File: src/rtl/pwm_ramp.sv
`default_nettype none
// ============================================================================
// Module   : pwm_ramp
// Purpose  : Slew-rate limiter placed directly ahead of the PWM generator.
//            Accepts a target duty over a valid/ready handshake and moves
//            duty_o toward it by STEP every TICK_DIV clocks. The motors
//            therefore never see a step change in speed. All values are
//            clamped to the live PWM period (max_i), and an emergency stop
//            input is provided.
//
// Ports    : clk        - system clock
//            rst        - synchronous active-high reset
//            max_i      - PWM period in cycles (upper clamp for duty/target)
//            tgt_i      - requested duty in cycles
//            tgt_valid  - tgt_i is valid
//            tgt_ready  - block can accept a target (low while estop)
//            estop      - emergency stop, level-sensitive
//            duty_o     - ramped duty, feeds the generator's pwm_i
//            busy       - ramp in progress (state is not IDLE)
//            at_target  - duty_o equals the registered target
//
// Options  : SOFT_STOP_EN - when defined, estop ramps duty down to 0 at
//            4*STEP per tick instead of forcing it to 0 at once.
//
// Revision : 1.0 - initial release
// ============================================================================
module pwm_ramp #(
    parameter int DW       = 16,
    parameter int TICK_DIV = 500,
    parameter int STEP     = 100
) (
    input  logic          clk,
    input  logic          rst,
    input  logic [DW-1:0] max_i,
    input  logic [DW-1:0] tgt_i,
    input  logic          tgt_valid,
    output logic          tgt_ready,
    input  logic          estop,
    output logic [DW-1:0] duty_o,
    output logic          busy,
    output logic          at_target
);

    typedef enum logic [1:0] {
        ST_IDLE = 2'd0,
        ST_UP   = 2'd1,
        ST_DOWN = 2'd2
    } state_t;

    localparam int            CW             = (TICK_DIV > 1) ? $clog2(TICK_DIV) : 1;
    localparam logic [CW-1:0] C_TICK_LAST    = CW'(TICK_DIV - 1);
    localparam logic [DW:0]   C_STEP_EXT     = (DW+1)'(STEP);
    localparam logic [DW-1:0] C_STEP         = DW'(STEP);
`ifdef SOFT_STOP_EN
    localparam logic [DW:0]   C_STOP_STEP_EXT = (DW+1)'(4 * STEP);
    localparam logic [DW-1:0] C_STOP_STEP     = DW'(4 * STEP);
`endif

    state_t        r_state, w_state_nxt;
    logic [DW-1:0] r_duty, w_duty_nxt;
    logic [DW-1:0] r_target, w_target_nxt;
    logic [CW-1:0] r_cnt, w_cnt_nxt;

    logic          w_tick;
    logic          w_xfer;
    logic          w_clamp;
    logic [DW-1:0] w_tgt_in;
    logic [DW:0]   w_gap_up;
    logic [DW:0]   w_gap_dn;

    // ------------------------------------------------------------------------
    // Handshake, tick and distance helpers
    // ------------------------------------------------------------------------
    assign tgt_ready = ~estop;
    assign w_xfer    = tgt_valid & tgt_ready;
    assign w_tick    = (r_cnt == C_TICK_LAST);
    assign w_tgt_in  = (tgt_i < max_i) ? tgt_i : max_i;
    // Any pending period clamp blocks a ramp step in the same cycle. This
    // keeps a step from landing above a freshly reduced period.
    assign w_clamp   = (r_target > max_i) | (r_duty > max_i);
    // Extended by one bit so that a wrong-direction subtract cannot alias
    // into a small positive gap.
    assign w_gap_up  = {1'b0, r_target} - {1'b0, r_duty};
    assign w_gap_dn  = {1'b0, r_duty} - {1'b0, r_target};

    // ------------------------------------------------------------------------
    // State and datapath registers
    // ------------------------------------------------------------------------
    always_ff @(posedge clk) begin
        if (rst) begin
            r_state  <= ST_IDLE;
            r_duty   <= '0;
            r_target <= '0;
            r_cnt    <= '0;
        end else begin
            r_state  <= w_state_nxt;
            r_duty   <= w_duty_nxt;
            r_target <= w_target_nxt;
            r_cnt    <= w_cnt_nxt;
        end
    end

    // ------------------------------------------------------------------------
    // Next-state / datapath logic
    // Priority: estop > period clamp > transfer > ramp step
    // ------------------------------------------------------------------------
    always_comb begin
        w_state_nxt  = r_state;
        w_duty_nxt   = r_duty;
        w_target_nxt = r_target;
        w_cnt_nxt    = w_tick ? '0 : r_cnt + 1'b1;

        if (w_xfer) begin
            w_cnt_nxt = '0;
        end

        if (estop) begin
`ifdef SOFT_STOP_EN
            w_target_nxt = '0;
            w_state_nxt  = ST_DOWN;
            if (w_tick) begin
                w_duty_nxt = ({1'b0, r_duty} <= C_STOP_STEP_EXT) ? '0
                                                                  : r_duty - C_STOP_STEP;
            end
`else
            w_duty_nxt   = '0;
            w_target_nxt = '0;
            w_state_nxt  = ST_IDLE;
`endif
        end else begin
            if (r_target > max_i) begin
                w_target_nxt = max_i;
            end else if (w_xfer) begin
                w_target_nxt = w_tgt_in;
            end

            if (r_duty > max_i) begin
                w_duty_nxt = max_i;
            end

            case (r_state)
                ST_IDLE: begin
                    if (r_target > r_duty) begin
                        w_state_nxt = ST_UP;
                    end else if (r_target < r_duty) begin
                        w_state_nxt = ST_DOWN;
                    end
                end
                default: begin
                    // Direction follows the registered target every cycle,
                    // so a crossing retarget flips UP/DOWN directly.
                    if (r_target == r_duty) begin
                        w_state_nxt = ST_IDLE;
                    end else if (r_target > r_duty) begin
                        w_state_nxt = ST_UP;
                        if (w_tick && !w_clamp) begin
                            if (w_gap_up <= C_STEP_EXT) begin
                                w_duty_nxt  = r_target;
                                w_state_nxt = ST_IDLE;
                            end else begin
                                w_duty_nxt = r_duty + C_STEP;
                            end
                        end
                    end else begin
                        w_state_nxt = ST_DOWN;
                        if (w_tick && !w_clamp) begin
                            if (w_gap_dn <= C_STEP_EXT) begin
                                w_duty_nxt  = r_target;
                                w_state_nxt = ST_IDLE;
                            end else begin
                                w_duty_nxt = r_duty - C_STEP;
                            end
                        end
                    end
                end
            endcase
        end
    end

    // ------------------------------------------------------------------------
    // Outputs
    // ------------------------------------------------------------------------
    assign duty_o    = r_duty;
    assign busy      = (r_state != ST_IDLE);
    assign at_target = (r_duty == r_target);

endmodule
`default_nettype wire

File: config.mk
export PLATFORM = ihp-sg13g2
export DESIGN_NAME = pwm_ramp
export DESIGN_NICKNAME = d
export VERILOG_FILES = /design/src/rtl/pwm_ramp.sv
export SDC_FILE = /design/constraint.sdc
export NUM_CORES = 1
export LEC_CHECK = 0
export BUFFER_PORTS_ARGS = -buffer_cell sg13g2_buf_4
export CORE_UTILIZATION = 25
export CTS_CLUSTER_SIZE = 5
export DETAILED_ROUTE_END_ITERATION = 16
export SLEW_MARGIN = 20
export SYNTH_ARGS = -nofsm -noshare
export SYNTH_HDL_FRONTEND = slang
export SYNTH_SLANG_ARGS = --single-unit
File: constraint.sdc
create_clock -name clk -period 5 [get_ports clk]
set_clock_uncertainty 0.05 [all_clocks]
set_input_delay 1 -clock clk [delete_from_list [all_inputs] [get_ports clk]]
set_output_delay 1 -clock clk [all_outputs]
set_load 0.03 [all_outputs]
Word-level counts from Yosys, hierarchy flattened
Index checks and enable logic that the tools add are counted.
{"block": "totals", "reg_bits": 43, "in_bits": 36, "output_inout_bits": 19}
{"block": "op_classes", "add_sub_neg": 5, "n_lt_le_gt_ge": 7, "n_eq_ne": 4, "muxes": 20, "n_bitwise": 3, "reduce_logical": 7}
{"operator": "$mux W16", "n": 11}
{"operator": "$gt A16 B16 Y1", "n": 3}
{"operator": "$le A17 B7 Y1 const B", "n": 2}
{"operator": "$sub A16 B16 Y17", "n": 2}
{"operator": "$eq A16 B16 Y1", "n": 2}
{"operator": "$lt A16 B16 Y1", "n": 2}
{"operator": "$add A16 B7 Y16 const B", "n": 1}
{"operator": "$sub A16 B7 Y16 const B", "n": 1}
{"operator": "$mux W2", "n": 7}
{"operator": "$add A9 B1 Y9 const B", "n": 1}
{"operator": "$eq A9 B9 Y1 const B", "n": 1}
{"operator": "$reduce_bool A2 Y1", "n": 2}
{"operator": "$ne A3 B3 Y1 const B", "n": 1}
{"operator": "$reduce_or A3 Y1", "n": 1}
{"operator": "$logic_not A2 Y1", "n": 1}
{"operator": "$mux W1", "n": 2}
{"operator": "$reduce_or A2 Y1", "n": 1}
{"operator": "$and A1 B1 Y1", "n": 1}
{"operator": "$logic_and A1 B1 Y1", "n": 1}
{"operator": "$logic_not A1 Y1", "n": 1}
{"operator": "$not A1 Y1", "n": 1}
{"operator": "$or A1 B1 Y1", "n": 1}

Logic depth before layout (Yosys ltp)
Gate-level depths: netlist (run 1).
{"block": "depth", "depth_word": 8, "depth_mapped": 18, "ltp_nobuf": 12}

Least setup slack after synthesis (run 1)
OpenSTA, ideal clock, no wires.
{"block": "synth_timing", "kind": "input -> register", "start": "input port max_i[10]", "end": "register r_target[7]", "setup_ns": 0.124, "t_arrival_ns": 2.613, "required_ns": 4.826, "path_slack_ns": 2.213, "stages": 14, "path_buffers": 3, "cell_sequence": "buf_1 -> xor2_1 -> nor4_1 -> and4_1 -> nand4_1 -> a21oi_1 -> a21oi_1 -> nor3_1 -> o21ai_1 -> buf_2 -> buf_1 -> mux2_1 -> o21ai_1 -> nor2_1"}
{"block": "synth_via", "elab_chain_cells": 4, "word_cells_on_any_way": 6}
{"element": "start: declaration", "line": "34", "rtl": "input logic [DW-1:0] max_i,"}
{"element": "$lt A16 B16 Y1", "line": "77", "rtl": "assign w_tgt_in = (tgt_i < max_i) ? tgt_i : max_i;"}
{"element": "$mux W16", "line": "77"}
{"element": "$mux W16", "line": "133", "rtl": "end else if (w_xfer) begin"}
{"element": "$mux W16", "line": "131", "rtl": "if (r_target > max_i) begin"}
{"element": "end signal: assignment", "line": "98", "rtl": "r_target <= w_target_nxt;"}
{"element": "end: declaration", "line": "61", "rtl": "logic [DW-1:0] r_target, w_target_nxt;"}
Several ways; a longest one is shown, not always the timed one. The select of a mux whose other input is x is not followed.
A chain may end at the register's enable or synchronous reset.

Final worst setup path (run 1)
{"block": "layout_timing", "start": "input port max_i[10]", "end": "register r_target[0]"}
The elaborated chain is that of the path after synthesis.

==> run_results.csv, run 1 <==
group,metric,value,unit
finish,syn_to_final_growth,6.08,%
timing,drv_fanout,0,
pwr,p_leak,1940,nW
floorplan,die_area,0.0580,sq mm
finish,nets,996,
synthesis,ys_seq_elements,43,
finish,finalInstanceArea,0.0112,sq mm
place,placed_area,0.0110,sq mm
global_routing,antenna_found_initial,0,
clocking,post_cts_resized,0,
pwr,power,0.995,mW
pwr,peakVddDrop,2480,uV
finish,fill_cells,2992,
timing,worst_slew_pin_slew,0.514,ns
global_routing,grt.total_usage,5.90,%
synthesis,syn_area_per_cell,12.0,sq um
floorplan,taps,0,
finish,final_util,26.8,%
critical_path,start_kind,"primary input",
clocking,postCtsSetupBuffers,0,
critical_path,cp_slowest_stage_delay,0.29,ns
clocking,root_buffer,"buf_8",
critical_path,cp.arrival,3.17,ns
critical_path,path_cells,"buf_4, xor2_1, nor4_1, and4_1, nand4_1, a21oi_1, a21oi_1, nor3_1, o21ai_1, buf_1, buf_1, mux2_1, o21ai_1, nor2_1",
clocking,ctsHoldBuffers,0,
synthesis,yosysSeqAreaShare,19.9,%
floorplan,core-area,0.0419,sq mm
worst_hold_path,hold_start,"r_cnt[0]$_SDFF_PP0_",
place,dp.final_hpwl,21.6,mm
critical_path,crit_slowest_cell,"nor3_1",
routing,postRouteAntennaNets,0,
global_routing,grt_max_degree,9,
timing,rsz0062_at_grt,"no",
finish,diodes,0,
clocking,ctsHtreeMaxLevel,3,
routing,vias,6168,
clocking,cts.sinks,43,
finish,mostFrequentLayoutCells,"nor2_1, o21ai_1, nand2_1",
critical_path,endpoint_kind,"flip-flop",
timing,finalSetupViolations,0,
routing,drt_first_pass_iters,4,
finish,drive_above_1_share,9.03,%
global_routing,grt_pass1_wl,40.1,mm
timing,setup-tns-final,0,ns
worst_hold_path,hold_path_depth,1,
routing,dr_wl_metal4,1.06,mm
timing,timing.final.crit_share,63.3,%
run,cap_violations,0,
critical_path,ff2ff_path_depth,14,
floorplan,die_h,241,um
timing,clock.fmax,0.316,GHz
global_routing,grt_pass1_vias,6141,
routing,metal3WireLength,11.8,mm
critical_path,worst-path-max-fanout,7,
routing,post_drt_via_cell_ratio,6.40,
routing,highest_layer,"Metal5",
clocking,ctsLongestPathBuffers,2,
worst_hold_path,hold_end,"r_cnt[0]$_SDFF_PP0_",
critical_path,rrSetupSlack,1.91,ns
clocking,clock_latency,0.18,ns
place,numPortBuffers,54,
routing,drt_wl_total,25.9,mm
critical_path,path_class,"primary input to flip-flop",
critical_path,r2r_end,"duty_o[14]$_SDFF_PP0_",
routing,wl_metal2,13.0,mm
place,gp_congestion,0.475,
floorplan,fp-row-count,54,
critical_path,r2r-start,"r_target[9]$_SDFFE_PP0P_",
clocking,clkSlewWorstSetupHoldPaths,0.03,ns
global_routing,globalRouteOverflowTotal,0,
pwr,power_density,88.6,mW/mm^2
critical_path,timing.critical_path.required,5.01,ns
finish,mostFrequentLayoutCell,"nor2_1",
floorplan,die_x,241,um
timing,slew-limit-headroom,79.5,%
floorplan,ios,55,
routing,drt_drc_violations_left,0,
synthesis,synth-main-ff-cell,"dfrbpq_1",
timing,finalHoldViolCount,0,
clocking,cts_tree,"built",
synthesis,synth_cells,883,
worst_hold_path,hold_class,"flip-flop to flip-flop",
timing,slew_viol_final,0,
synthesis,yosysWarnings,1,
synthesis,netlist_area,0.0106,sq mm
timing,finalCriticalPeriod,3.17,ns
synthesis,synth_cell_type_count,42,
clocking,cts_buffers,9,
routing,avgRoutedWirePerCell,26.9,um
timing,whs,0.251,ns
outcome,outcome,"finished clean",
floorplan,initial_core_util,25.2,%
routing,drt_first_iter_violations,424,
==> power by group <==
part,internal (mW),switching [mW]
logic,0.109,0.163
clock network,0.135,0.104
registers,0.475,0.00628
==> state kept, by name (all words and copies together), names as in the netlist <==
register / cells
r_state: 2
duty_o: 16
r_cnt: 9
r_target: 16
==> cells by family (layout without fill, tap and decap cells) <==
family | count (synthesis) | after routing | share of synthesized area [%]
DFF | 43 | 43 | 19.9
buffers and inverters | 128 | 166 | 12.4
muxes | 17 | 17 | 2.91
and+or+nand+nor | 436 | 436 | 37.2
xor gates and xnor gates | 49 | 49 | 6.72
AOI/OAI and AO/OA | 209 | 209 | 20.9
other | 1 | 43 | 0.0686
==> layout make-up <==
cell class | count | area, sq um | share of cell area, %
Clock buffer | 9 | 212 | 1.89
Inverter | 48 | 265 | 2.36
Clock inverter | 5 | 27.2 | 0.242
Tie cell | 43 | 312 | 2.78
Timing Repair Buffer | 104 | 1150 | 10.2
Multi-Input combinational cell | 711 | 7160 | 63.8
Sequential cell | 43 | 2110 | 18.8
==> synth_stat cells (2+ instances only) <==
cell      number  area [sq um]
a21o_1        16           203
a21oi_1       61           553
a21oi_2        4          58.1
a221oi_1      38           552
a22oi_1       11           119
and2_1        30           272
and3_1         6          76.2
and4_1        10           145
buf_1         35           254
buf_16         4           181
buf_2         17           154
buf_4         12           174
buf_8         12           283
dfrbpq_1      43          2110
inv_1         46           250
inv_2          2          14.5
mux2_1        17           308
nand2_1       70           508
nand2_2        3          32.7
nand2b_1      44           399
nand2b_2       2          29.0
nand3_1       25           227
nand3b_1       9           114
nand4_1       25           272
nor2_1       105           762
nor2b_1       48           435
nor2b_2        3          38.1
nor3_1        23           209
nor3_2         3          49.0
nor4_1         9          98.0
nor4_2         3          65.3
o21ai_1       78           708
or2_1          8          72.6
or3_1          3          38.1
or4_1          4          58.1
xnor2_1       34           494
xor2_1        15           218
==> how the worst max path moves through the flow <==
stage,startpoint,to,slack (ns)
after floorplan,max_i[10],r_target[7]$_SDFFE_PP0P_,2.21
after global placement,max_i[10],r_target[0]$_SDFFE_PP0P_,1.88
after detailed placement,max_i[10],r_target[0]$_SDFFE_PP0P_,1.70
after CTS,max_i[10],r_target[0]$_SDFFE_PP0P_,1.88
after global routing,duty_o[10]$_SDFF_PP0_,duty_o[14]$_SDFF_PP0_,1.60
final,max_i[10],r_target[0]$_SDFFE_PP0P_,1.83
==> worst max-delay path: cells and delay by family <==
kind | cells | cell delay [ns]
xor+xnor | 1 | 0.10
compound gates | 4 | 0.55
mux | 1 | 0.15
simple gates | 5 | 0.94
buf+inv | 3 | 0.43
==> per-layer routing <==
layer,vias to the layer above,track usage [%]
Metal1,3187,-
Metal2,2820,14.4
Metal3,159,9.64
Metal4,2,0.0377
Metal5,-,0
==> stage by stage <==
stage	setup WS [ns]	std cells
floorplan	2.21	925
global placement	1.88	949
detailed placement	1.70	949
CTS	1.88	963
global route	1.60	963
finish	1.83	963
No activity file was read; power rests on OpenSTA's default activity.
==> inputs of run 2 (changes only) <==
Settings changed: ABC_AREA set to 1.
Clock period 5 ns to 2.8 ns, I/O delays scaled along.
==> run_results.csv, run 2 <==
group,metric,value,unit
critical_path,worst-path-max-fanout,7,
floorplan,initial_core_util,25.3,%
clocking,cts_buffers,9,
place,gp_congestion,0.510,
routing,drt_first_pass_iters,5,
routing,vias,5692,
place,numPortBuffers,54,
clocking,clkSlewWorstSetupHoldPaths,0.03,ns
finish,seqCellArea,0.00211,sq mm
routing,drt_wl_total,22.8,mm
global_routing,grt.total_usage,5.63,%
clocking,post_cts_resized,0,
floorplan,core-area,0.0390,sq mm
finish,syn_to_final_growth,10.3,%
place,detailedPlace.worstSlack,0.209,ns
floorplan,die_h,234,um
pwr,comb_power_share,31.3,%
pwr,internal_power,1.31,mW
synthesis,ys_seq_elements,43,
finish,mostFrequentLayoutCells,"nor2_1, nand2_1, inv_1",
timing,clock.fmax,0.418,GHz
pwr,power_switching,0.558,mW
critical_path,timing.critical_path.required,2.81,ns
global_routing,antenna_found_initial,0,
timing,slew_viol_final,0,
clocking,cts_tree,"built",
global_routing,grt_pass1_vias,5606,
global_routing,grt_pass1_wl,35.9,mm
pwr,power_density,172,mW/mm^2
timing,slew-limit-headroom,79.6,%
synthesis,yosysTopAreaCell,"dfrbpq_1",
synthesis,syn_area_per_cell,11.3,sq um
pwr,peakVddDrop,5460,uV
synthesis,netlist_area,0.00987,sq mm
timing,worst_slew_pin_slew,0.512,ns
clocking,root_buffer,"buf_8",
routing,post_drt_via_cell_ratio,5.76,
finish,multiInputGateArea,0.00645,sq mm
pwr,power_frac_clock,22.7,%
clocking,clock_latency,0.18,ns
synthesis,yosys.area.top_type_share,21.3,%
pwr,seqPwrFrac,46.1,%
critical_path,cp.arrival,2.40,ns
floorplan,die_x,234,um
synthesis,synth-main-ff-cell,"dfrbpq_1",
timing,setup-tns-final,0,ns
floorplan,die_area,0.0546,sq mm
finish,fill_cells,2786,
clocking,ctsHoldBuffers,0,
pwr,p_leak,1780,nW
critical_path,endpoint_kind,"flip-flop",
place,placed_area,0.0107,sq mm
timing,drv_fanout,0,
routing,dr_wl_metal4,651,um
synthesis,synthTopCellsByCount,"nand2_1, nor2_1, inv_1",
timing,finalHoldViolCount,0,
clocking,postCtsSetupBuffers,0,
synthesis,yosysWarnings,1,
critical_path,start_kind,"primary input",
finish,drive_above_1_share,21.8,%
routing,wl_metal2,11.3,mm
routing,postRouteAntennaNets,0,
floorplan,taps,0,
floorplan,ios,55,
floorplan,fp-row-count,52,
finish,finalInstanceArea,0.0109,sq mm
place,dp_cells,974,
timing,whs,0.217,ns
finish,stdcell_count,988,
timing,finalSetupViolations,0,
synthesis,yosysSeqAreaShare,21.3,%
finish,diodes,0,
worst_hold_path,hold_class,"flip-flop to flip-flop",
place,dp.final_hpwl,19.5,mm
routing,avgRoutedWirePerCell,23.1,um
timing,timing.final.crit_share,85.3,%
clocking,cts.sinks,43,
pwr,p_sw_share,29.8,%
timing,rsz0062_at_grt,"no",
routing,drt_first_iter_violations,319,
routing,metal3WireLength,10.9,mm
outcome,outcome,"finished clean",
finish,nets,1021,
critical_path,path_class,"primary input to flip-flop",
synthesis,synth.area.top_cells,"dfrbpq_1, nand2_1, nor2_1, nand2_2, o21ai_1",
synthesis,synth_cells,877,
clocking,ctsLongestPathBuffers,2,
timing,finalCriticalPeriod,2.39,ns
routing,drt_drc_violations_left,0,
global_routing,globalRouteOverflowTotal,0,
synthesis,synth_cell_type_count,39,
clocking,ctsHtreeMaxLevel,3,
timing,setup_slack,0.410,ns
routing,highest_layer,"Metal4",
global_routing,grt_max_degree,9,
run,cap_violations,0,
run 2: cell types whose count changed after synthesis, moves of 17 or more:
cell      delta
nor2_2      +37
and2_1      -27
inv_1       +35
a221oi_1    -37
buf_1       -22
nor2b_1     -36
nand4_1     -20
a22oi_1     +19
nand2b_1    -34
mux2_1      -17
nand2_2     +60
nand2_1     +51
run 2: power by group through the flow:
stage / sequential (mW) / combinational, mW / clock, mW
2_1_floorplan: 0.865 / 0.484 / 0
3_3_place_gp: 0.871 / 0.572 / 0
3_5_place_dp: 0.871 / 0.579 / 0
4_1_cts: 0.863 / 0.582 / 0.438
5_1_grt: 0.864 / 0.651 / 0.464
6_report: 0.863 / 0.586 / 0.425
run 2: path summary, 6_finish.rpt:
path / start / endpoint / slack [ns] / cells past startpoint
setup / recovery: max_i[15] / duty_o[13]$_SDFF_PP0_ / 0.41 / 14
hold / removal: r_cnt[0]$_SDFF_PP0_ / r_cnt[0]$_SDFF_PP0_ / 0.22 / 1
setup reg to reg: duty_o[9]$_SDFF_PP0_ / duty_o[3]$_SDFF_PP0_ / 0.52 / 18
hold reg to reg: r_cnt[0]$_SDFF_PP0_ / r_cnt[0]$_SDFF_PP0_ / 0.22 / 1
run 2: area by class of cell:
cell class / instances / share of cell area (%)
clock buffers: 9 / 1.95
clock inverters: 5 / 0.250
inverters: 112 / 6.75
multi-input cells: 686 / 59.2
flip-flops and latches: 43 / 19.3
tie cells: 43 / 2.86
repair buffers: 90 / 9.64
run 2: worst max-delay path, cell delays in order:
cell,delay (ns)
buf_4,0.09
inv_4,0.04
nand2_1,0.07
o21ai_1,0.07
nor4_2,0.11
nand3_1,0.17
nor3_2,0.17
nand4_1,0.27
nand2_2,0.14
nand2_2,0.13
nor2b_1,0.12
buf_1,0.15
buf_1,0.20
a21oi_1,0.10
run 2: metal layers:
metal   track usage [%]  vias to the layer above
Metal2             13.2                     2562
Metal5                0                        -
Metal3             9.61                       93
Metal1                -                     3037
Metal4           0.0718                        0
run 2: cells by family after synthesis:
family | synth area share [%]
and+or+nand+nor | 39.9
DFF | 21.3
buffers and inverters | 13.3
AOI/OAI and AO/OA | 18.5
other | 0.0735
xor gates and xnor gates | 6.91
run 2: through the flow:
stage,utilization [%],power [mW]
finish,28.0,1.87
global placement,27.3,1.44
global route,28.0,1.98
detailed placement,27.3,1.45
floorplan,-,1.35
CTS,28.0,1.88
